This run uses the ASAP7 PDK with modified .lib files. The gates' delay, capacitance and power values were changed, so the results differ from those of the original ASAP7. The other PDK files (.lef, .gds, wire RC) are unchanged.

<file path="src/rtl/seq_mult16.sv">
// seq_mult16: 16x16 unsigned shift-and-add multiplier.
// One partial product is accumulated per clock through a single 16-bit ripple
// adder. Operands arrive and the product leaves over valid/ready handshakes.

// ripple_carry_adder: plain 16-bit ripple-carry adder, purely combinational.
module ripple_carry_adder (
  input  logic [15:0] x,
  input  logic [15:0] y,
  input  logic        cin,
  output logic [15:0] sum,
  output logic        cout
);

  // Full-adder chain, LSB first, with the carry rippling up bit by bit
  always_comb begin
    logic [16:0] c;
    c    = '0;
    sum  = '0;
    c[0] = cin;
    for (int i = 0; i < 16; i++) begin
      sum[i]   = x[i] ^ y[i] ^ c[i];
      c[i + 1] = (x[i] & y[i]) | (x[i] & c[i]) | (y[i] & c[i]);
    end
    cout = c[16];
  end

endmodule

module seq_mult16 (
  input  logic        clk,
  input  logic        rst_n,
  input  logic        in_valid,
  output logic        in_ready,
  input  logic [15:0] a,
  input  logic [15:0] b,
  output logic        out_valid,
  input  logic        out_ready,
  output logic [31:0] product,
  output logic        busy
);

  typedef enum logic [1:0] {
    IDLE = 2'd0,
    RUN  = 2'd1,
    DONE = 2'd2
  } state_t;

  state_t      state;
  state_t      state_next;
  logic [15:0] mcand;
  logic [15:0] acc_hi;
  logic [15:0] acc_lo;
  logic [4:0]  count;
  logic [15:0] addend;
  logic [15:0] sum;
  logic        cout;

  // The multiplier bit now sitting in acc_lo[0] selects whether mcand is added
  assign addend = acc_lo[0] ? mcand : 16'h0000;

  ripple_carry_adder u_adder (
    .x    (acc_hi),
    .y    (addend),
    .cin  (1'b0),
    .sum  (sum),
    .cout (cout)
  );

  // State register; reset always returns to IDLE and abandons any operation
  always_ff @(posedge clk) begin
    if (!rst_n) begin
      state <= IDLE;
    end else begin
      state <= state_next;
    end
  end

  // Next-state decode and state-only output decode
  always_comb begin
    state_next = state;
    in_ready   = 1'b0;
    out_valid  = 1'b0;
    busy       = 1'b0;
    case (state)
      IDLE: begin
        in_ready = rst_n;
        if (in_valid) begin
          state_next = RUN;
        end
      end
      RUN: begin
        busy = 1'b1;
        if (count == 5'd15) begin
          state_next = DONE;
        end
      end
      DONE: begin
        busy      = 1'b1;
        out_valid = 1'b1;
        if (out_ready) begin
          state_next = IDLE;
        end
      end
      default: begin
        state_next = IDLE;
      end
    endcase
  end

  // Datapath: load operands on accept, then shift {cout,sum,acc_lo} right once per iteration
  always_ff @(posedge clk) begin
    if (!rst_n) begin
      mcand  <= '0;
      acc_hi <= '0;
      acc_lo <= '0;
      count  <= '0;
    end else begin
      case (state)
        IDLE: begin
          if (in_valid) begin
            mcand  <= a;
            acc_lo <= b;
            acc_hi <= '0;
            count  <= '0;
          end
        end
        RUN: begin
          {acc_hi, acc_lo} <= {cout, sum, acc_lo[15:1]};
          count            <= count + 5'd1;
        end
        default: begin
        end
      endcase
    end
  end

  assign product = {acc_hi, acc_lo};

endmodule
</file>
<file path="config.mk">
export PLATFORM = asap7
export DESIGN_NAME = seq_mult16
export DESIGN_NICKNAME = d
export VERILOG_FILES = /design/src/rtl/seq_mult16.sv
export SDC_FILE = /design/constraint.sdc
export NUM_CORES = 1
export LEC_CHECK = 0
export BUFFER_PORTS_ARGS = -buffer_cell BUFx2_ASAP7_75t_R
export CAP_MARGIN = 20
export CORE_MARGIN = 1.2
export CORE_UTILIZATION = 50
export CORNER = WC
export DETAILED_ROUTE_END_ITERATION = 10
export GPL_TIMING_DRIVEN = 0
export PLACE_DENSITY = 0.81
export SYNTH_ARGS = -nofsm -noshare
export SYNTH_HDL_FRONTEND = slang
export SYNTH_HIERARCHICAL = 1
export SYNTH_MINIMUM_KEEP_SIZE = 0
export SYNTH_SLANG_ARGS = --single-unit
export WC_NLDM_LIB_FILES = /design/modified/asap7sc7p5t_AO_RVT_SS_nldm_211120.lib /design/modified/asap7sc7p5t_INVBUF_RVT_SS_nldm_220122.lib /design/modified/asap7sc7p5t_OA_RVT_SS_nldm_211120.lib /design/modified/asap7sc7p5t_SIMPLE_RVT_SS_nldm_211120.lib /design/modified/asap7sc7p5t_SEQ_RVT_SS_nldm_220123.lib
</file>
<file path="constraint.sdc">
# times in ps, capacitances in fF
create_clock -name clk -period 2160 [get_ports clk]
set_input_delay 108 -clock clk [delete_from_list [all_inputs] [get_ports clk]]
set_output_delay 108 -clock clk [all_outputs]
set_load 3 [all_outputs]
</file>
<file path="asap7_excerpts/config.mk">
# Excerpt of asap7/config.mk
# The design's config.mk overrides what is set with ?=.
export DONT_USE_CELLS          = *x1p*_ASAP7* *xp*_ASAP7*
export DONT_USE_CELLS          += SDF* ICG*
export PLACE_DENSITY ?= 0.60
export MIN_ROUTING_LAYER       ?= M2
export MIN_CLK_ROUTING_LAYER   ?= M4
export MAX_ROUTING_LAYER       ?= M7
</file>
<file path="asap7_excerpts/tech.lef">
# Excerpt of asap7/lef/asap7_tech_1x_201209.lef
LAYER M2
  TYPE ROUTING ;
  DIRECTION HORIZONTAL ;
  WIDTH 0.018 ;
  PITCH 0.045 0.036 ;
END M2
LAYER M3
  TYPE ROUTING ;
  DIRECTION VERTICAL ;
  PITCH 0.036 ;
  WIDTH 0.018 ;
END M3
LAYER M4
  TYPE ROUTING ;
  DIRECTION HORIZONTAL ;
  PITCH 0.048 ;
  WIDTH 0.024 ;
END M4
LAYER M5
  TYPE ROUTING ;
  DIRECTION VERTICAL ;
  PITCH 0.048 ;
  WIDTH 0.024 ;
END M5
LAYER M6
  TYPE ROUTING ;
  DIRECTION HORIZONTAL ;
  PITCH 0.064 ;
  WIDTH 0.032 ;
END M6
LAYER M7
  TYPE ROUTING ;
  DIRECTION VERTICAL ;
  PITCH 0.064 ;
  WIDTH 0.032 ;
  TYPE ROUTING ;
  DIRECTION VERTICAL ;
END M7
# Excerpt of asap7/lef/asap7sc7p5t_28_R_1x_220121a.lef
SITE asap7sc7p5t
  CLASS CORE ;
  SIZE 0.054 BY 0.270 ;
END asap7sc7p5t
</file>
<file path="asap7_excerpts/setRC.tcl">
# Excerpt of asap7/setRC.tcl
# Resistance in kohm and capacitance in fF, per um of wire. Final timing uses extracted values instead.
set_layer_rc -layer M2 -resistance 4.62311E-02 -capacitance 1.84542E-01
set_layer_rc -layer M3 -resistance 3.63251E-02 -capacitance 1.53955E-01
set_layer_rc -layer M4 -resistance 2.03083E-02 -capacitance 1.89434E-01
set_layer_rc -layer M5 -resistance 1.93005E-02 -capacitance 1.71593E-01
set_layer_rc -layer M6 -resistance 1.18619E-02 -capacitance 1.76146E-01
set_layer_rc -layer M7 -resistance 1.25311E-02 -capacitance 1.47030E-01
set_wire_rc -signal -resistance 3.23151E-02 -capacitance 1.73323E-01
set_wire_rc -clock -resistance 5.13971E-02 -capacitance 1.44549E-01
</file>
<file path="asap7_excerpts/modified/cells.lib">
/* Modified .lib (not the original ASAP7 values) */
/* Excerpt of the modified library that the flow read. Cells: for some kinds of gate, the type with
   the most total area after synthesis (run 1). Some cells of the worst setup path after layout (run
   1) are included. Some of that path's arcs have their delay table, with only the index points near
   the path's slews and loads. Of an arc's conditions, only those that set its delay on the path are
   kept. The other tables are samples, cut to their first index points. Units and nominal
   conditions, the same in each file, are given once. Other cells, attributes and tables are
   omitted. */
/* /design/modified/asap7sc7p5t_AO_RVT_SS_nldm_211120.lib (modified) */
library (asap7sc7p5t_AO_RVT_SS_nldm_211120) {
  delay_model : table_lookup;
  capacitive_load_unit (1,ff);
  leakage_power_unit : "1pW";
  time_unit : "1ps";
  voltage_unit : "1V";
  nom_voltage : 0.63;
  lu_table_template (delay_template_7x7_x1) {
    variable_1 : input_net_transition;
    variable_2 : total_output_net_capacitance;
  }
  cell (AO32x1_ASAP7_75t_R) {
    area : 0.11664;
    leakage_power () {
      value : 2564.26;
    }
    pin (Y) {
      direction : output;
      function : "(A1 * A2 * A3) + (B1 * B2)";
      timing () {
        related_pin : "A3";
        timing_sense : positive_unate;
        timing_type : combinational;
        when : "(A1 * A2 * B1 * !B2)";
        cell_rise (delay_template_7x7_x1) {
          index_1 ("40, 80, 160");
          index_2 ("0.72, 1.44, 2.88");
          values ( \
            "40.119, 45.9743, 56.1773", \
            "46.2045, 52.2202, 62.5927", \
            "55.0787, 61.3178, 72.0296" \
          );
        }
      }
    }
    pin (A1) {
      direction : input;
      capacitance : 0.452969;
      rise_capacitance : 0.450183;
      fall_capacitance : 0.452969;
    }
    pin (A2) {
      direction : input;
      capacitance : 0.371368;
      rise_capacitance : 0.371368;
      fall_capacitance : 0.368767;
    }
    pin (A3) {
      direction : input;
      capacitance : 0.418219;
      rise_capacitance : 0.418219;
      fall_capacitance : 0.414514;
    }
    pin (B1) {
      direction : input;
      capacitance : 0.40293;
      rise_capacitance : 0.40293;
      fall_capacitance : 0.402702;
    }
    pin (B2) {
      direction : input;
      capacitance : 0.361901;
      rise_capacitance : 0.361901;
      fall_capacitance : 0.357837;
    }
  }
}
/* /design/modified/asap7sc7p5t_INVBUF_RVT_SS_nldm_220122.lib (modified) */
library (asap7sc7p5t_INVBUF_RVT_SS_nldm_211120) {
  lu_table_template (delay_template_7x7_x1) {
    variable_1 : input_net_transition;
    variable_2 : total_output_net_capacitance;
  }
  cell (BUFx2_ASAP7_75t_R) {
    area : 0.0729;
    leakage_power () {
      value : 3413.48;
    }
    pin (Y) {
      direction : output;
      function : "A";
      timing () {
        related_pin : "A";
        timing_sense : positive_unate;
        timing_type : combinational;
        cell_rise (delay_template_7x7_x1) {
          index_1 ("10, 20, 40");
          index_2 ("5.76, 11.52");
          values ( \
            "37.8919, 55.1545", \
            "41.2527, 58.4476", \
            "47.5404, 64.6582" \
          );
        }
      }
    }
    pin (A) {
      direction : input;
      capacitance : 0.572345;
      rise_capacitance : 0.572345;
      fall_capacitance : 0.572204;
    }
  }
  cell (INVx3_ASAP7_75t_R) {
    area : 0.0729;
    leakage_power () {
      value : 2800.34;
    }
    pin (Y) {
      direction : output;
      function : "!A";
      timing () {
        related_pin : "A";
        timing_sense : negative_unate;
        timing_type : combinational;
        cell_rise (delay_template_7x7_x1) {
          index_1 ("80, 160");
          index_2 ("1.44, 2.88");
          values ( \
            "26.091, 34.9978", \
            "33.8226, 46.1896" \
          );
        }
      }
    }
    pin (A) {
      direction : input;
      capacitance : 1.5108;
      rise_capacitance : 1.5108;
      fall_capacitance : 1.50862;
    }
  }
}
/* /design/modified/asap7sc7p5t_OA_RVT_SS_nldm_211120.lib (modified) */
library (asap7sc7p5t_OA_RVT_SS_nldm_211120) {
  lu_table_template (delay_template_7x7_x1) {
    variable_1 : input_net_transition;
    variable_2 : total_output_net_capacitance;
  }
  power_lut_template (power_template_7x7_x1) {
    variable_1 : input_transition_time;
    variable_2 : total_output_net_capacitance;
  }
  cell (OA21x2_ASAP7_75t_R) {
    area : 0.10206;
    leakage_power () {
      value : 4791.71;
    }
    pin (Y) {
      direction : output;
      function : "(A1 * B) + (A2 * B)";
      timing () {
        related_pin : "A1";
        timing_sense : positive_unate;
        timing_type : combinational;
        cell_rise (delay_template_7x7_x1) {
          index_1 ("5, 10, 20");
          index_2 ("1.44, 2.88");
          values ( \
            "37.1427, 44.2794", \
            "39.0259, 46.1725", \
            "43.2723, 50.3847" \
          );
        }
      }
      internal_power () {
        related_pin : "B";
        when : "(!A1 * A2)";
        rise_power (power_template_7x7_x1) {
          index_1 ("5, 10, 20");
          index_2 ("1.44, 2.88");
          values ( \
            "0.0839689, 0.0876576", \
            "0.0827941, 0.0863528", \
            "0.0808097, 0.0840324" \
          );
        }
      }
    }
    pin (A1) {
      direction : input;
      capacitance : 0.425794;
      rise_capacitance : 0.421915;
      fall_capacitance : 0.425794;
    }
    pin (A2) {
      direction : input;
      capacitance : 0.450627;
      rise_capacitance : 0.450627;
      fall_capacitance : 0.44998;
    }
    pin (B) {
      direction : input;
      capacitance : 0.441235;
      rise_capacitance : 0.441235;
      fall_capacitance : 0.436204;
    }
  }
}
/* /design/modified/asap7sc7p5t_SIMPLE_RVT_SS_nldm_211120.lib (modified) */
library (asap7sc7p5t_SIMPLE_RVT_SS_nldm_211120) {
  lu_table_template (delay_template_7x7_x1) {
    variable_1 : input_net_transition;
    variable_2 : total_output_net_capacitance;
  }
  power_lut_template (power_template_7x7_x1) {
    variable_1 : input_transition_time;
    variable_2 : total_output_net_capacitance;
  }
  cell (AND2x2_ASAP7_75t_R) {
    area : 0.08748;
    leakage_power () {
      value : 2258.46;
    }
    pin (Y) {
      direction : output;
      function : "(A * B)";
      timing () {
        related_pin : "B";
        timing_sense : positive_unate;
        timing_type : combinational;
        cell_rise (delay_template_7x7_x1) {
          index_1 ("20, 40");
          index_2 ("1.44, 2.88");
          values ( \
            "27.933, 32.7496", \
            "33.2813, 38.0782" \
          );
        }
      }
    }
    pin (A) {
      direction : input;
      capacitance : 0.528045;
      rise_capacitance : 0.528045;
      fall_capacitance : 0.515842;
    }
    pin (B) {
      direction : input;
      capacitance : 0.578658;
      rise_capacitance : 0.578068;
      fall_capacitance : 0.578658;
    }
  }
  cell (FAx1_ASAP7_75t_R) {
    area : 0.20412;
    leakage_power () {
      value : 3621.33;
    }
    pin (CON) {
      direction : output;
      function : "(!A * !B) + (!A * !CI) + (!B * !CI)";
      internal_power () {
        related_pin : "CI";
        when : "(!A * B)";
        rise_power (power_template_7x7_x1) {
          index_1 ("5, 10");
          index_2 ("0.72, 1.44");
          values ( \
            "0.15911, 0.159677", \
            "0.15814, 0.159119" \
          );
        }
      }
    }
    pin (SN) {
      direction : output;
      function : "(A * B * !CI) + (A * !B * CI) + (!A * B * CI) + (!A * !B * !CI)";
      timing () {
        related_pin : "CON";
        timing_sense : negative_unate;
        timing_type : combinational_rise;
        when : "(!A * !B * CI)";
        cell_rise (delay_template_7x7_x1) {
          index_1 ("20, 40, 80, 160");
          index_2 ("0.72, 1.44");
          values ( \
            "33.1161, 43.8544", \
            "42.6865, 54.3973", \
            "55.3136, 71.2896", \
            "71.419, 93.1886" \
          );
        }
      }
    }
    pin (A) {
      direction : input;
      capacitance : 2.03452;
      rise_capacitance : 2.03452;
      fall_capacitance : 2.03053;
    }
    pin (B) {
      direction : input;
      capacitance : 2.22612;
      rise_capacitance : 2.22489;
      fall_capacitance : 2.22612;
    }
    pin (CI) {
      direction : input;
      capacitance : 1.68928;
      rise_capacitance : 1.68371;
      fall_capacitance : 1.68928;
    }
  }
  cell (NAND2x1_ASAP7_75t_R) {
    area : 0.08748;
    leakage_power () {
      value : 1019.9;
    }
    pin (Y) {
      direction : output;
      function : "(!A) + (!B)";
      timing () {
        related_pin : "A";
        timing_sense : negative_unate;
        timing_type : combinational;
        cell_rise (delay_template_7x7_x1) {
          index_1 ("5, 10, 20");
          index_2 ("0.72, 1.44, 2.88");
          values ( \
            "19.927, 26.2456, 38.6165", \
            "22.1158, 28.4886, 40.9109", \
            "26.8253, 33.1595, 45.5821" \
          );
        }
      }
    }
    pin (A) {
      direction : input;
      capacitance : 0.934148;
      rise_capacitance : 0.934148;
      fall_capacitance : 0.901344;
    }
    pin (B) {
      direction : input;
      capacitance : 0.933688;
      rise_capacitance : 0.933596;
      fall_capacitance : 0.933688;
    }
  }
  cell (NOR2x1_ASAP7_75t_R) {
    area : 0.08748;
    leakage_power () {
      value : 1744.76;
    }
    pin (Y) {
      direction : output;
      function : "(!A * !B)";
      timing () {
        related_pin : "B";
        timing_sense : negative_unate;
        timing_type : combinational;
        cell_fall (delay_template_7x7_x1) {
          index_1 ("40, 80, 160");
          index_2 ("1.44, 2.88, 5.76");
          values ( \
            "33.5422, 44.1086, 62.4597", \
            "45.7869, 60.2872, 82.4207", \
            "62.9624, 83.396, 113.963" \
          );
        }
      }
    }
    pin (A) {
      direction : input;
      capacitance : 0.761566;
      rise_capacitance : 0.739605;
      fall_capacitance : 0.761566;
    }
    pin (B) {
      direction : input;
      capacitance : 0.77408;
      rise_capacitance : 0.77408;
      fall_capacitance : 0.772684;
    }
  }
  cell (OR3x1_ASAP7_75t_R) {
    area : 0.08748;
    leakage_power () {
      value : 1814.63;
    }
    pin (Y) {
      direction : output;
      function : "(A) + (B) + (C)";
      timing () {
        related_pin : "A";
        timing_sense : positive_unate;
        timing_type : combinational;
        cell_rise (delay_template_7x7_x1) {
          index_1 ("5, 10, 20");
          index_2 ("0.72, 1.44");
          values ( \
            "26.5661, 33.2962", \
            "28.9745, 35.7377", \
            "33.7774, 40.5048" \
          );
        }
      }
    }
    pin (A) {
      direction : input;
      capacitance : 0.58213;
      rise_capacitance : 0.58213;
      fall_capacitance : 0.581345;
    }
    pin (B) {
      direction : input;
      capacitance : 0.541557;
      rise_capacitance : 0.534568;
      fall_capacitance : 0.541557;
    }
    pin (C) {
      direction : input;
      capacitance : 0.542109;
      rise_capacitance : 0.532639;
      fall_capacitance : 0.542109;
    }
  }
  cell (TIELOx1_ASAP7_75t_R) {
    area : 0.04374;
    leakage_power () {
      value : 1.73394;
    }
    pin (L) {
      direction : output;
      function : "0";
    }
  }
}
/* /design/modified/asap7sc7p5t_SEQ_RVT_SS_nldm_220123.lib (modified) */
library (asap7sc7p5t_SEQ_RVT_SS_nldm_220123) {
  lu_table_template (delay_template_7x7) {
    variable_1 : input_net_transition;
    variable_2 : total_output_net_capacitance;
  }
  power_lut_template (passive_power_template_7x1) {
    variable_1 : input_transition_time;
  }
  cell (DFFHQNx1_ASAP7_75t_R) {
    area : 0.2916;
    leakage_power () {
      value : 5037.18;
    }
    pin (QN) {
      direction : output;
      function : "IQN";
      timing () {
        related_pin : "CLK";
        timing_sense : non_unate;
        timing_type : rising_edge;
        cell_rise (delay_template_7x7) {
          index_1 ("20, 40, 80");
          index_2 ("0.72, 1.44");
          values ( \
            "68.4302, 75.4509", \
            "74.6851, 81.7052", \
            "84.1892, 91.2362" \
          );
        }
      }
    }
    pin (CLK) {
      direction : input;
      capacitance : 0.473436;
      rise_capacitance : 0.473361;
      fall_capacitance : 0.473436;
      internal_power () {
        when : "(!D * !QN)";
        fall_power (passive_power_template_7x1) {
          index_1 ("5, 10");
          values ( \
            "0.410685, 0.408771" \
          );
        }
      }
    }
    pin (D) {
      direction : input;
      capacitance : 0.55621;
      rise_capacitance : 0.55621;
      fall_capacitance : 0.549776;
    }
    ff (IQN,IQNN) {
      clocked_on : "CLK";
      next_state : "!D";
    }
  }
}
</file>
(results with the modified .lib)
-- Cells and area after synthesis (run 1), for the excerpt's cell types
- cells by type (library cell ; number ; area of all instances (sq um)):
    DFFHQNx1 ; 55 ; 16.038
    OA21x2 ; 38 ; 3.878
    FAx1 ; 16 ; 3.266
    AND2x2 ; 32 ; 2.799
    BUFx2 ; 35 ; 2.552
    INVx3 ; 32 ; 2.333
    AO32x1 ; 17 ; 1.983
    NAND2x1 ; 20 ; 1.750
    NOR2x1 ; 18 ; 1.575
    OR3x1 ; 3 ; 0.262
    TIELOx1 ; 1 ; 0.044
    other types (12) ; 93 ; 7.436
    total ; 360 ; 43.915

-- Slew, load and delay along the final worst setup path (run 1)
With extracted wires. A load is pins plus wire; the timer also models wire resistance, so a delay can differ from the table's value at that load.
- path kind: register to register
- clock arrival at the launching flip-flop: 83.2 ps
- arcs (library cell ; pins ; transitions ; input wire delay (ps) ; input transition (ps) ; load (fF) ; cell delay (ps)):
    DFFHQNx1 ; CLK to QN ; rise to rise ; 0.0 ; 74.0 ; 0.84 ; 83.9
    BUFx2 ; A to Y ; rise to rise ; 0.1 ; 26.9 ; 7.08 ; 46.8
    NOR2x1 ; B to Y ; rise to fall ; 0.4 ; 53.2 ; 2.13 ; 43.2
    FAx1 ; A to CON ; fall to rise ; 0.2 ; 45.1 ; 1.72 ; 81.5
    INVx3 ; A to Y ; rise to fall ; 0.2 ; 125.7 ; 1.83 ; 31.1
    FAx1 ; CI to CON ; fall to rise ; 0.2 ; 36.3 ; 1.73 ; 76.7
    INVx3 ; A to Y ; rise to fall ; 0.2 ; 125.9 ; 1.82 ; 31.1
    FAx1 ; CI to CON ; fall to rise ; 0.1 ; 36.2 ; 1.69 ; 75.9
    INVx3 ; A to Y ; rise to fall ; 0.1 ; 123.3 ; 1.76 ; 30.4
    FAx1 ; CI to CON ; fall to rise ; 0.1 ; 35.2 ; 1.54 ; 72.5
    INVx3 ; A to Y ; rise to fall ; 0.1 ; 119.1 ; 1.75 ; 29.9
    FAx1 ; CI to CON ; fall to rise ; 0.1 ; 34.5 ; 2.06 ; 82.5
    [... 12 more ...] ; - ; - ; - ; - ; - ; -
    INVx3 ; A to Y ; rise to fall ; 0.1 ; 118.0 ; 2.01 ; 31.3
    FAx1 ; CI to CON ; fall to rise ; 0.3 ; 36.3 ; 1.61 ; 74.4
    INVx3 ; A to Y ; rise to fall ; 0.1 ; 122.4 ; 1.72 ; 30.1
    FAx1 ; CI to CON ; fall to rise ; 0.1 ; 34.8 ; 1.58 ; 73.0
    INVx3 ; A to Y ; rise to fall ; 0.1 ; 121.7 ; 1.75 ; 30.2
    FAx1 ; CI to CON ; fall to rise ; 0.1 ; 34.9 ; 1.74 ; 76.4
    FAx1 ; CI to CON ; rise to fall ; 0.1 ; 126.0 ; 1.55 ; 94.2
    INVx3 ; A to Y ; fall to rise ; 0.0 ; 107.1 ; 1.79 ; 31.1
    FAx1 ; CI to CON ; rise to fall ; 0.1 ; 39.7 ; 0.56 ; 46.1
    FAx1 ; CON to SN ; fall to rise ; 0.0 ; 51.8 ; 0.53 ; 42.9
    AO32x1 ; A3 to Y ; rise to rise ; 0.0 ; 76.8 ; 0.79 ; 46.3
    AND2x2 ; B to Y ; rise to rise ; 0.1 ; 22.7 ; 0.68 ; 26.1
- arrival time: 1995.9 ps
- required time: 2226.4 ps
- setup slack: 230.5 ps

(results with the modified .lib)
==> impl_summary.md, run 1 <==
Worst setup path
The worst setup path is launched from a register. The launching element of the worst setup path is acc_lo[0]$_SDFFE_PN0P_. At the worst endpoint, the required time is between 2000 and 2500 ps. The path depth of the worst reg2reg path is 34.

In this run the critical register-to-register path is launched from acc_lo[0]$_SDFFE_PN0P_. The worst reg-to-reg setup slack is 231 ps. The critical path is of the register to register type.

The cell type with the highest occurrence count on the critical path is FAx1_ASAP7_75t_R. Of all nets on the critical path, the largest fanout is 8. STA classifies the critical path endpoint as a register. At the worst endpoint, the arrival time is around 2000 ps.

The end of the worst register-to-register path is acc_hi[14]$_SDFFE_PN0P_. The cell with the largest stage delay on the worst path is FAx1_ASAP7_75t_R. The largest single stage delay on the critical path is 94 ps.

Route
The post-detailed-route wirelength per cell is roughly 1.6 um. The sum of M3 wire segment lengths after detailed routing is 378 um. After detailed routing, the wire length on M2 is about 320 um.

The post-detailed-route via-to-cell ratio is slightly above 6. For this block, the routed nets add up to a little over 800 um of wire. The routed length on M4 is roughly 100 um. The total iterations of the first detailed-routing run is 6. The count of nets left with antenna violations once routing finished came out at 0. The DRC marker count from the first detailed-route iteration is 83. The total vias in the final route is around 3.1k. In the routed design, unresolved DRC markers number 0.

GRT
Entering global routing, the biggest net connects 17 pins. The M4 track demand over resource in global routing is 0.03259. The global-route usage over all layers is 0.07400. The first global-routing pass estimated around 1.3 mm of wire. The M3 track demand over resource is 0.1467. The M2 track demand over resource is 0.1619. The layer flagged by global routing as most heavily used is M2. After global routing the overflow that remains totals 0. The number of global-route vias before repair was around 3k.

Synthesis
The average footprint of a synthesized cell is 0.1220 um^2. For this run, the leading register cell type out of synthesis is DFFHQNx1_ASAP7_75t_R. The synthesized design contains 55 register bits. The share of the yosys chip area belonging to registers is 0.3652. DFFHQNx1_ASAP7_75t_R takes more of the synthesized area than any other cell. The post-synth design cell area is ~44 um^2. Ranked by total cell area, the synthesized netlist is headed by DFFHQNx1_ASAP7_75t_R (37%), OA21x2_ASAP7_75t_R (8.8%), FAx1_ASAP7_75t_R (7.4%), AND2x2_ASAP7_75t_R (6.4%), BUFx2_ASAP7_75t_R (5.8%). The total of warnings raised by yosys is 33. Synthesis produced a netlist with a net count of around 410. The share of synthesized area in the top cell type comes to 0.3652.

DFFHQNx1_ASAP7_75t_R is the most common cell in the netlist. In this run, distinct cell masters in the synthesized netlist total 23. Ranked by instance count, the synthesized netlist is headed by DFFHQNx1_ASAP7_75t_R (55), OA21x2_ASAP7_75t_R (38), INVx1_ASAP7_75t_R (37). The post-synthesis cell count is 360. In the synthesized netlist the async set-or-reset flop fraction comes to 0.

Floorplanning
The I/O pin count is between 70 and 80. In this run the horizontal extent of the chip is 11.77 um. The overall die height is between 10 and 15 um. The die covers around 140 um^2. For this configuration, the core starts out at a cell density of 0.5150. The number of rows in the core area is 34. The core region area is 85.26 um^2.

Pwr
The total power per unit cell area is approximately 870 mW/mm^2. IR analysis of the VDD net gives a maximum drop of between 300 and 400 uV. The share of total power dissipated in combinational logic is 0.240. For this design the total switching power over the nets is 0.01462 mW.

The relative contribution of the clock network to total power is 0.223. Summed over all cells, the static leakage comes to roughly 1100 nW. Of the total power, the share spent switching nets is 0.3244. The final total power is 0.04507 mW. Cell internal power was estimated by the tool at between 0.02 and 0.03 mW.

The register share of total power is 0.536.

CTS
The total clock buffers created by CTS is 5. The number of hold buffers added after cts is 0. The clock tree synthesis step divided the H-tree into 2 levels. The worst-skew pair later-pin latency is 85 ps. The cell sitting at the root of the clock tree is a BUFx2_ASAP7_75t_R. The number of gates given a new drive strength after cts is 0. The buffer depth of the longest clock path is 2. The number of setup buffers added after CTS is 0. Clock-pin slew was measured on the worst setup and hold paths at ~74 ps. TritonCTS built the clock tree.

The number of clock sinks is between 50 and 60.

Min path
The worst hold path endpoint is state[1]$_SDFFE_PN0P_. Along the worst hold path, the cell count comes to 3. The start point of the worst min-delay path is out_ready.

The type of the worst min-delay path is primary input to register.

Finish
The share of final-layout standard cells stronger than drive strength 1 is 0.5538. For this run, the post-layout net count is 488. The fill cell total of the finished layout is approximately 450.

The finished cells cover between 50 and 60 um^2. The number of antenna diodes in the final layout is 0. For this run, the share of the core covered by cells in the final layout is 0.6055.

Relative to the synthesized area, the layout overhead comes to 17.56%.

Placed design
The congestion estimate from routability-driven global placement came to 0.5409. After legalization and detailed placement, the total HPWL measured around 650 um. Timing analysis after detailed placement gives a worst setup slack of approximately 240 ps. The quantity of I/O buffers inserted on ports is roughly 70. Summing all placed instances gives a cell area of approximately 51 um^2.

STA
The hold violation count in the final report is 0. The fmax is 518.3 MHz. For the final database, setup skew stands at between 10 and 15 ps.

Once routing completed, OpenROAD measured the worst setup slack at approximately 230 ps. Setup violations remaining at the end of the flow were counted as 0. The final clock period utilization by the worst path is 0.8933.

After layout, the minimum clock period comes to roughly 1900 ps. Setup repair after global routing left no endpoint under its margin. The transition time at the pin with the least slew margin is between 150 and 200 ps. In this run the tightest slew margin relative to its limit is 0.5080. The total count of max-transition violations in the final report is 0.

The setup TNS is 0 ps.

Flow run
Across the run, the number of max-cap violations was 0.

Run status
The flow ran to the end, and the final reports show no timing, DRC or antenna violations.
flip-flops by register name, summed over array words and instances, names as in the netlist:
| name | count |
|---|---|
| acc_lo | 16 |
| count | 5 |
| state | 2 |
| mcand | 16 |
| acc_hi | 16 |
how the worst max path moves through the flow:
stage | cells after the start | slack [ps] | to
final | 34 | 231 | acc_hi[14]$_SDFFE_PN0P_
after global routing | 34 | 128 | acc_hi[14]$_SDFFE_PN0P_
after CTS | 34 | 211 | acc_hi[14]$_SDFFE_PN0P_
after detailed placement | 34 | 237 | acc_hi[14]$_SDFFE_PN0P_
after global placement | 34 | 250 | acc_hi[14]$_SDFFE_PN0P_
after floorplan | 34 | 299 | acc_hi[14]$_SDFFE_PN0P_
metrics by stage:
stage | hold slack [ps] | instances
3_3_place_gp | 122.2 | 497
3_5_place_dp | 122.0 | 497
5_1_grt | 68.79 | 505
6_report | 74.75 | 505
4_1_cts | 73.43 | 505
2_1_floorplan | 117.6 | 360
layer usage:
metal | vias to the layer above | part of all wire
M1 | 1244 | -
M2 | 1673 | 0.39
M3 | 181 | 0.46
M4 | 27 | 0.12
M5 | 0 | 0.035
M6 | 0 | 0
M7 | - | 0
cell type report:
class	instances	area, um^2	area share
inverter	70	4.010	0.07766
buffer	41	3.106	0.06015
timing repair buffer	69	5.030	0.09743
clock buffer	6	0.5395	0.01045
sequential	55	16.04	0.3106
clock inverter	2	0.1604	0.003106
tap	68	1.983	0.03841
tie	1	0.04374	0.0008472
multi-input combinational	193	20.72	0.4013
power by group through the flow:
stage                     clock, mW  combinational [mW]  sequential (mW)
after detailed placement          0              0.0109           0.0250
after global placement            0              0.0108           0.0250
after CTS                    0.0101              0.0109           0.0242
after floorplan                   0             0.00850           0.0250
final                        0.0101              0.0108           0.0242
after global routing         0.0107              0.0115           0.0243
cell usage in the layout (no fill, tap or decap):
cell,Yosys,layout
INVx1_ASAP7_75t_R,37,37
NAND3x2_ASAP7_75t_R,1,1
OR3x1_ASAP7_75t_R,3,3
AND3x1_ASAP7_75t_R,7,7
NOR2x1_ASAP7_75t_R,18,18
FAx1_ASAP7_75t_R,16,16
OA211x2_ASAP7_75t_R,19,19
TIELOx1_ASAP7_75t_R,1,1
BUFx8_ASAP7_75t_R,0,1
INVx4_ASAP7_75t_R,0,1
OR2x2_ASAP7_75t_R,1,1
BUFx2_ASAP7_75t_R,35,109
INVx2_ASAP7_75t_R,1,1
AOI21x1_ASAP7_75t_R,2,2
INVx3_ASAP7_75t_R,32,33
NAND2x1_ASAP7_75t_R,20,20
NOR3x1_ASAP7_75t_R,1,1
AO32x1_ASAP7_75t_R,17,17
AND2x2_ASAP7_75t_R,32,32
DFFHQNx1_ASAP7_75t_R,55,55
BUFx3_ASAP7_75t_R,5,5
OAI21x1_ASAP7_75t_R,1,1
OA21x2_ASAP7_75t_R,38,38
BUFx4f_ASAP7_75t_R,1,1
AO21x1_ASAP7_75t_R,17,17
cell families (layout without fill, tap and decap cells):
logic type / Yosys count / count (layout) / share of synthesized area
other: 1 / 1 / 0.0009960
buffers and inverters: 111 / 188 / 0.1620
DFF: 55 / 55 / 0.3652
AOI/OAI and AO/OA: 94 / 94 / 0.2258
and+or+nand+nor: 83 / 83 / 0.1716
adders and majority gates: 16 / 16 / 0.07437
critical path: cells and delay by family, from the launching register on:
family	cells	cell delay [ps]
DFF	1	84
buffers and inverters	15	474
and+or+nand+nor	2	69
adders and majority gates	16	1235
AOI/OAI and AO/OA	1	46
Note: power is estimated with default switching activity, not from simulation.
==> run 2: changes to the inputs <==
--- a/config.mk
+++ b/config.mk
@@ -15,7 +15,5 @@
 export PLACE_DENSITY = 0.81
 export SYNTH_ARGS = -nofsm -noshare
 export SYNTH_HDL_FRONTEND = slang
-export SYNTH_HIERARCHICAL = 1
-export SYNTH_MINIMUM_KEEP_SIZE = 0
 export SYNTH_SLANG_ARGS = --single-unit
 export WC_NLDM_LIB_FILES = /design/modified/asap7sc7p5t_AO_RVT_SS_nldm_211120.lib /design/modified/asap7sc7p5t_INVBUF_RVT_SS_nldm_220122.lib /design/modified/asap7sc7p5t_OA_RVT_SS_nldm_211120.lib /design/modified/asap7sc7p5t_SIMPLE_RVT_SS_nldm_211120.lib /design/modified/asap7sc7p5t_SEQ_RVT_SS_nldm_220123.lib
(results with the modified .lib)
==> run 2 against run 1 <==
Compared with the run above:
- final area is 0.25% higher
- synthesized cell count decreased by 0.28%
- cell count down 0.40%
- global-route usage increased by 0.44 points
- core utilization fell by 0.20 points
- register-to-register slack improved by 82 ps
- setup slack improved by 82 ps
- sequential share of layout area is 0.079 points lower
- sequential cell count unchanged
- hold slack got worse by 8.4 ps
- highest routed layer unchanged
==> impl_summary.md, run 2 <==
STA
The worst max-slew margin expressed relative to the limit is 0.4916 (-0.01640). The hold violation count in the final report came to 0 (unchanged). The tightest hold margin is 66.31 ps (-8.432 ps). The clock skew was 9.641 ps (-1.125 ps). The total count of max-transition violations in the final report is 0 (unchanged). The final clock period utilization by the worst path is 0.8554 (-0.03788).

The final critical-path required period is 1848 ps (-81.82 ps). The fmax was 541.2 MHz (+4.4%). Setup repair after global routing left no endpoint under its margin. The transition time at the pin with the least slew margin came to 162.7 ps (+5.247 ps). The setup TNS is 0 ps (unchanged). The final setup violation count is 0 (unchanged).

Synthesis
In the synthesized netlist the dominant register cell turns out to be DFFHQNx1_ASAP7_75t_R. The total of warnings raised by yosys is 1 (-97%). The library cell occupying the most area in the post-synthesis netlist is DFFHQNx1_ASAP7_75t_R. Sorting the synthesized cells by how often they occur yields DFFHQNx1_ASAP7_75t_R (55), INVx1_ASAP7_75t_R (50), NAND2x1_ASAP7_75t_R (34).

The share of the yosys chip area belonging to registers was 0.3623 (-0.002887). The average footprint of a synthesized cell is 0.1233 um^2 (+1.1%). In the post-synthesis netlist, the cell with the most instances is DFFHQNx1_ASAP7_75t_R. The fraction of synthesized cell area taken by the top area cell type is 0.3623 (-0.002887).

The post-synth design cell area is 44.27 um^2 (+0.80%). The post-synthesis cell type count is 29 (+26%). After synthesis, the cell types taking the most area are DFFHQNx1_ASAP7_75t_R (36%), OA211x2_ASAP7_75t_R (8.2%), NAND2x1_ASAP7_75t_R (6.7%), FAx1_ASAP7_75t_R (6.0%), BUFx2_ASAP7_75t_R (5.3%). The post-synthesis cell count came to 359 (-0.28%).

The net count after synthesis is 408 (-0.97%). The share of flip-flops with an asynchronous set or reset after synthesis is 0 (unchanged). The register bit count reported by yosys is 55 (unchanged).

Floorplanning
The horizontal die dimension was 11.81 um (+0.32%). The I/O pin count came to 71 (unchanged). The area of the die is 139.5 um^2 (+0.65%).

The core region area was 85.76 um^2 (+0.58%). The initial cell density of the core is 0.5161 (+0.001102). The number of rows in the core area came to 34 (unchanged).

The overall die height is 11.81 um (+0.32%).

Finish
The largest registers in the layout are acc_hi x16, acc_lo x16, mcand x16. Compared with the post-synthesis result, the final layout area differs by 16.93%. The share of final-layout standard cells stronger than drive strength 1 came to 0.4483 (-0.1055). The final instance area is 51.76 um^2 (+0.25%).

The final cell count without fillers is 503 (-0.40%). The share of the core filled with cells is 0.6035 (-0.001970). The number of nets in the finished design is 485 (-0.61%).

The library cells used most frequently in the layout, excluding fill and tap cells, are BUFx2_ASAP7_75t_R (107), DFFHQNx1_ASAP7_75t_R (55), INVx1_ASAP7_75t_R (51). The most common library cell in the layout ignoring fill and taps is BUFx2_ASAP7_75t_R. The combined flip-flop and latch cell area is 16.04 um^2 (unchanged). The area of the multi-input gates was 21.02 um^2 (+1.5%).

The fill cell total of the finished layout was 465 (+4.0%). The antenna diode count is 0 (unchanged).

Pwr
The register share of total power is 0.562 (+0.026). The maximum resistive drop on vdd came to 261.5 uV (-20%). The relative contribution of the clock network to total power is 0.191 (-0.032). The switching share of total power is 0.3242 (about the same).

The cell-internal power is 0.02838 mW (-3.5%). The power dissipated by switching net loads was 0.01412 mW (-3.4%). The combinational share of power is 0.248 (+0.008). The total power per unit cell area is 841.5 mW/mm^2 (-3.6%). The reported leakage power came to 1056 nW (+0.16%).

Min path
The worst hold path cell count is 3 (unchanged). For hold timing, the worst endpoint is state[0]$_SDFFE_PN0P_. The type of the worst min-delay path is primary input to register. The start point of the worst min-delay path is rst_n.

Worst setup path
The peak fanout along the critical path came to 5 (-3). The worst setup path is of the register to register kind. The endpoint identified for the worst register-to-register timing path is acc_hi[14]$_SDFFE_PN0P_.

The kind of end point of the critical path is a register. The required time reported for the critical path endpoint was 2244 ps (+18 ps). The signal arrival time at the worst endpoint was 1932 ps (-64 ps). The worst reg-to-reg setup slack is 312 ps (+82 ps). The worst setup path is launched from a register. The source of the worst register-to-register timing path is mcand[0]$_SDFFE_PN0P_. For this design, the slowest cell found on the critical path is XOR2x2_ASAP7_75t_R. The path depth of the worst reg2reg path was 31 (-8.8%). In this design, the critical path's most frequently occurring cell is FAx1_ASAP7_75t_R.

The biggest cell delay along the critical path was 105 ps (+11 ps).

Route
The remaining antenna violation count is 0 (unchanged). The final routed DRC violation total is 0 (unchanged). The total iterations of the first detailed-routing run is 2 (-4). The DRC marker count from the first detailed-route iteration is 47 (-43%). The total vias in the final route is 3098 (-0.86%). The post-detailed-route via-to-cell ratio came to 6.159 (-0.47%). The post-detailed-route wirelength per cell is 1.718 um (+5.4%). The post-detailed-routing wire length is 864 um (+5.0%).

Flow run
The number of max-cap violations is 0 (unchanged).

GRT
The largest net degree at the start of global routing came to 15 (-2). The wire length of the first global-routing pass is 1.422 mm (+6.0%). The number of global-route vias before repair is 3102 (+0.62%). The final global-route overflow total is 0 (unchanged). The global-route usage over all layers is 0.07844 (+0.004444).

Placed design
The final RePlAce weighted congestion was 0.5407 (about the same). The HPWL after detailed placement is 686 um (+6.1%). The quantity of I/O buffers inserted on ports is 70 (+1.4%). The number of placed cells counting well taps is 497 (unchanged). The instance area at placement is 51.35 um^2 (+0.83%).

CTS
The total clock buffers created by CTS is 5 (unchanged). TritonCTS built the clock tree. The CTS clock-pin slew for the worst setup and hold paths is 65 ps (-9 ps). The setup fix buffers added after clock tree synthesis is 0 (unchanged). The root buffer selected by CTS is BUFx2_ASAP7_75t_R. The buffer depth of the longest clock path is 2 (unchanged). The worst-skew pair later-pin latency is 82 ps (-3 ps). The number of clock sinks was 55 (unchanged). The number of hold buffers added after cts is 0 (unchanged). The number of gates given a new drive strength after cts is 0 (unchanged).

The H-tree level count came to 2 (unchanged).

Run status
The run finished with clean final reports.
## run 2: cell type report
type                       instances  area share
buffer                            56     0.09352
tap                               68     0.03831
sequential                        55      0.3099
clock inverter                     1   0.0008451
timing repair buffer              70     0.09859
clock buffer                       5    0.007042
multi-input combinational        196      0.4062
inverter                          52     0.04563
## run 2: worst max-delay path by stage
stage	start	to	slack (ps)	depth (start not counted)
floorplan	mcand[0]$_SDFFE_PN0P_	acc_hi[14]$_SDFFE_PN0P_	403	31
global placement	mcand[0]$_SDFFE_PN0P_	acc_hi[14]$_SDFFE_PN0P_	339	31
detailed placement	mcand[0]$_SDFFE_PN0P_	acc_hi[14]$_SDFFE_PN0P_	312	31
CTS	mcand[0]$_SDFFE_PN0P_	acc_hi[14]$_SDFFE_PN0P_	296	31
global route	mcand[0]$_SDFFE_PN0P_	acc_hi[14]$_SDFFE_PN0P_	218	31
finish	mcand[0]$_SDFFE_PN0P_	acc_hi[14]$_SDFFE_PN0P_	312	31
## run 2: worst max-delay path, delay by kind of cell (launching register included)
family	cells	cell delay, ps
and+or+nand+nor	2	99
buffers and inverters	11	487
adders and majority gates	13	849
AOI/OAI and AO/OA	3	133
DFF	1	97
xor gates and xnor gates	2	184
## run 2: cell families after synthesis
kind of cell             share of synthesized area
buffers and inverters                       0.1627
flip-flops                                  0.3623
AO/OA/AOI/OAI                               0.1917
AND/OR/NAND/NOR                             0.2095
XOR/XNOR                                   0.01087
adder cells (fa/ha/maj)                    0.06291
## run 2: layer usage
layer | up-vias | GRT usage | wire (um)
M1 | 1264 | - | -
M2 | 1644 | 0.1690 | 334
M3 | 161 | 0.1552 | 405
M4 | 29 | 0.03704 | 90
M5 | 0 | 0.02301 | 34
M6 | 0 | 0 | 0
M7 | - | 0 | 0
## run 2: power groups by stage
stage	clock network (mW)	registers (mW)	logic, mW
finish	0.00830	0.0245	0.0108
global route	0.00910	0.0246	0.0114
CTS	0.00837	0.0245	0.0108
detailed placement	0	0.0253	0.0108
global placement	0	0.0253	0.0107
floorplan	0	0.0252	0.00848
## run 2: stage by stage
| step | power (mW) | setup WS [ps] |
|---|---|---|
| global placement | 0.03601 | 338.9 |
| floorplan | 0.03365 | 403.5 |
| CTS | 0.04369 | 296.3 |
| global route | 0.04512 | 217.5 |
| detailed placement | 0.03613 | 311.6 |
| finish | 0.04355 | 312.3 |
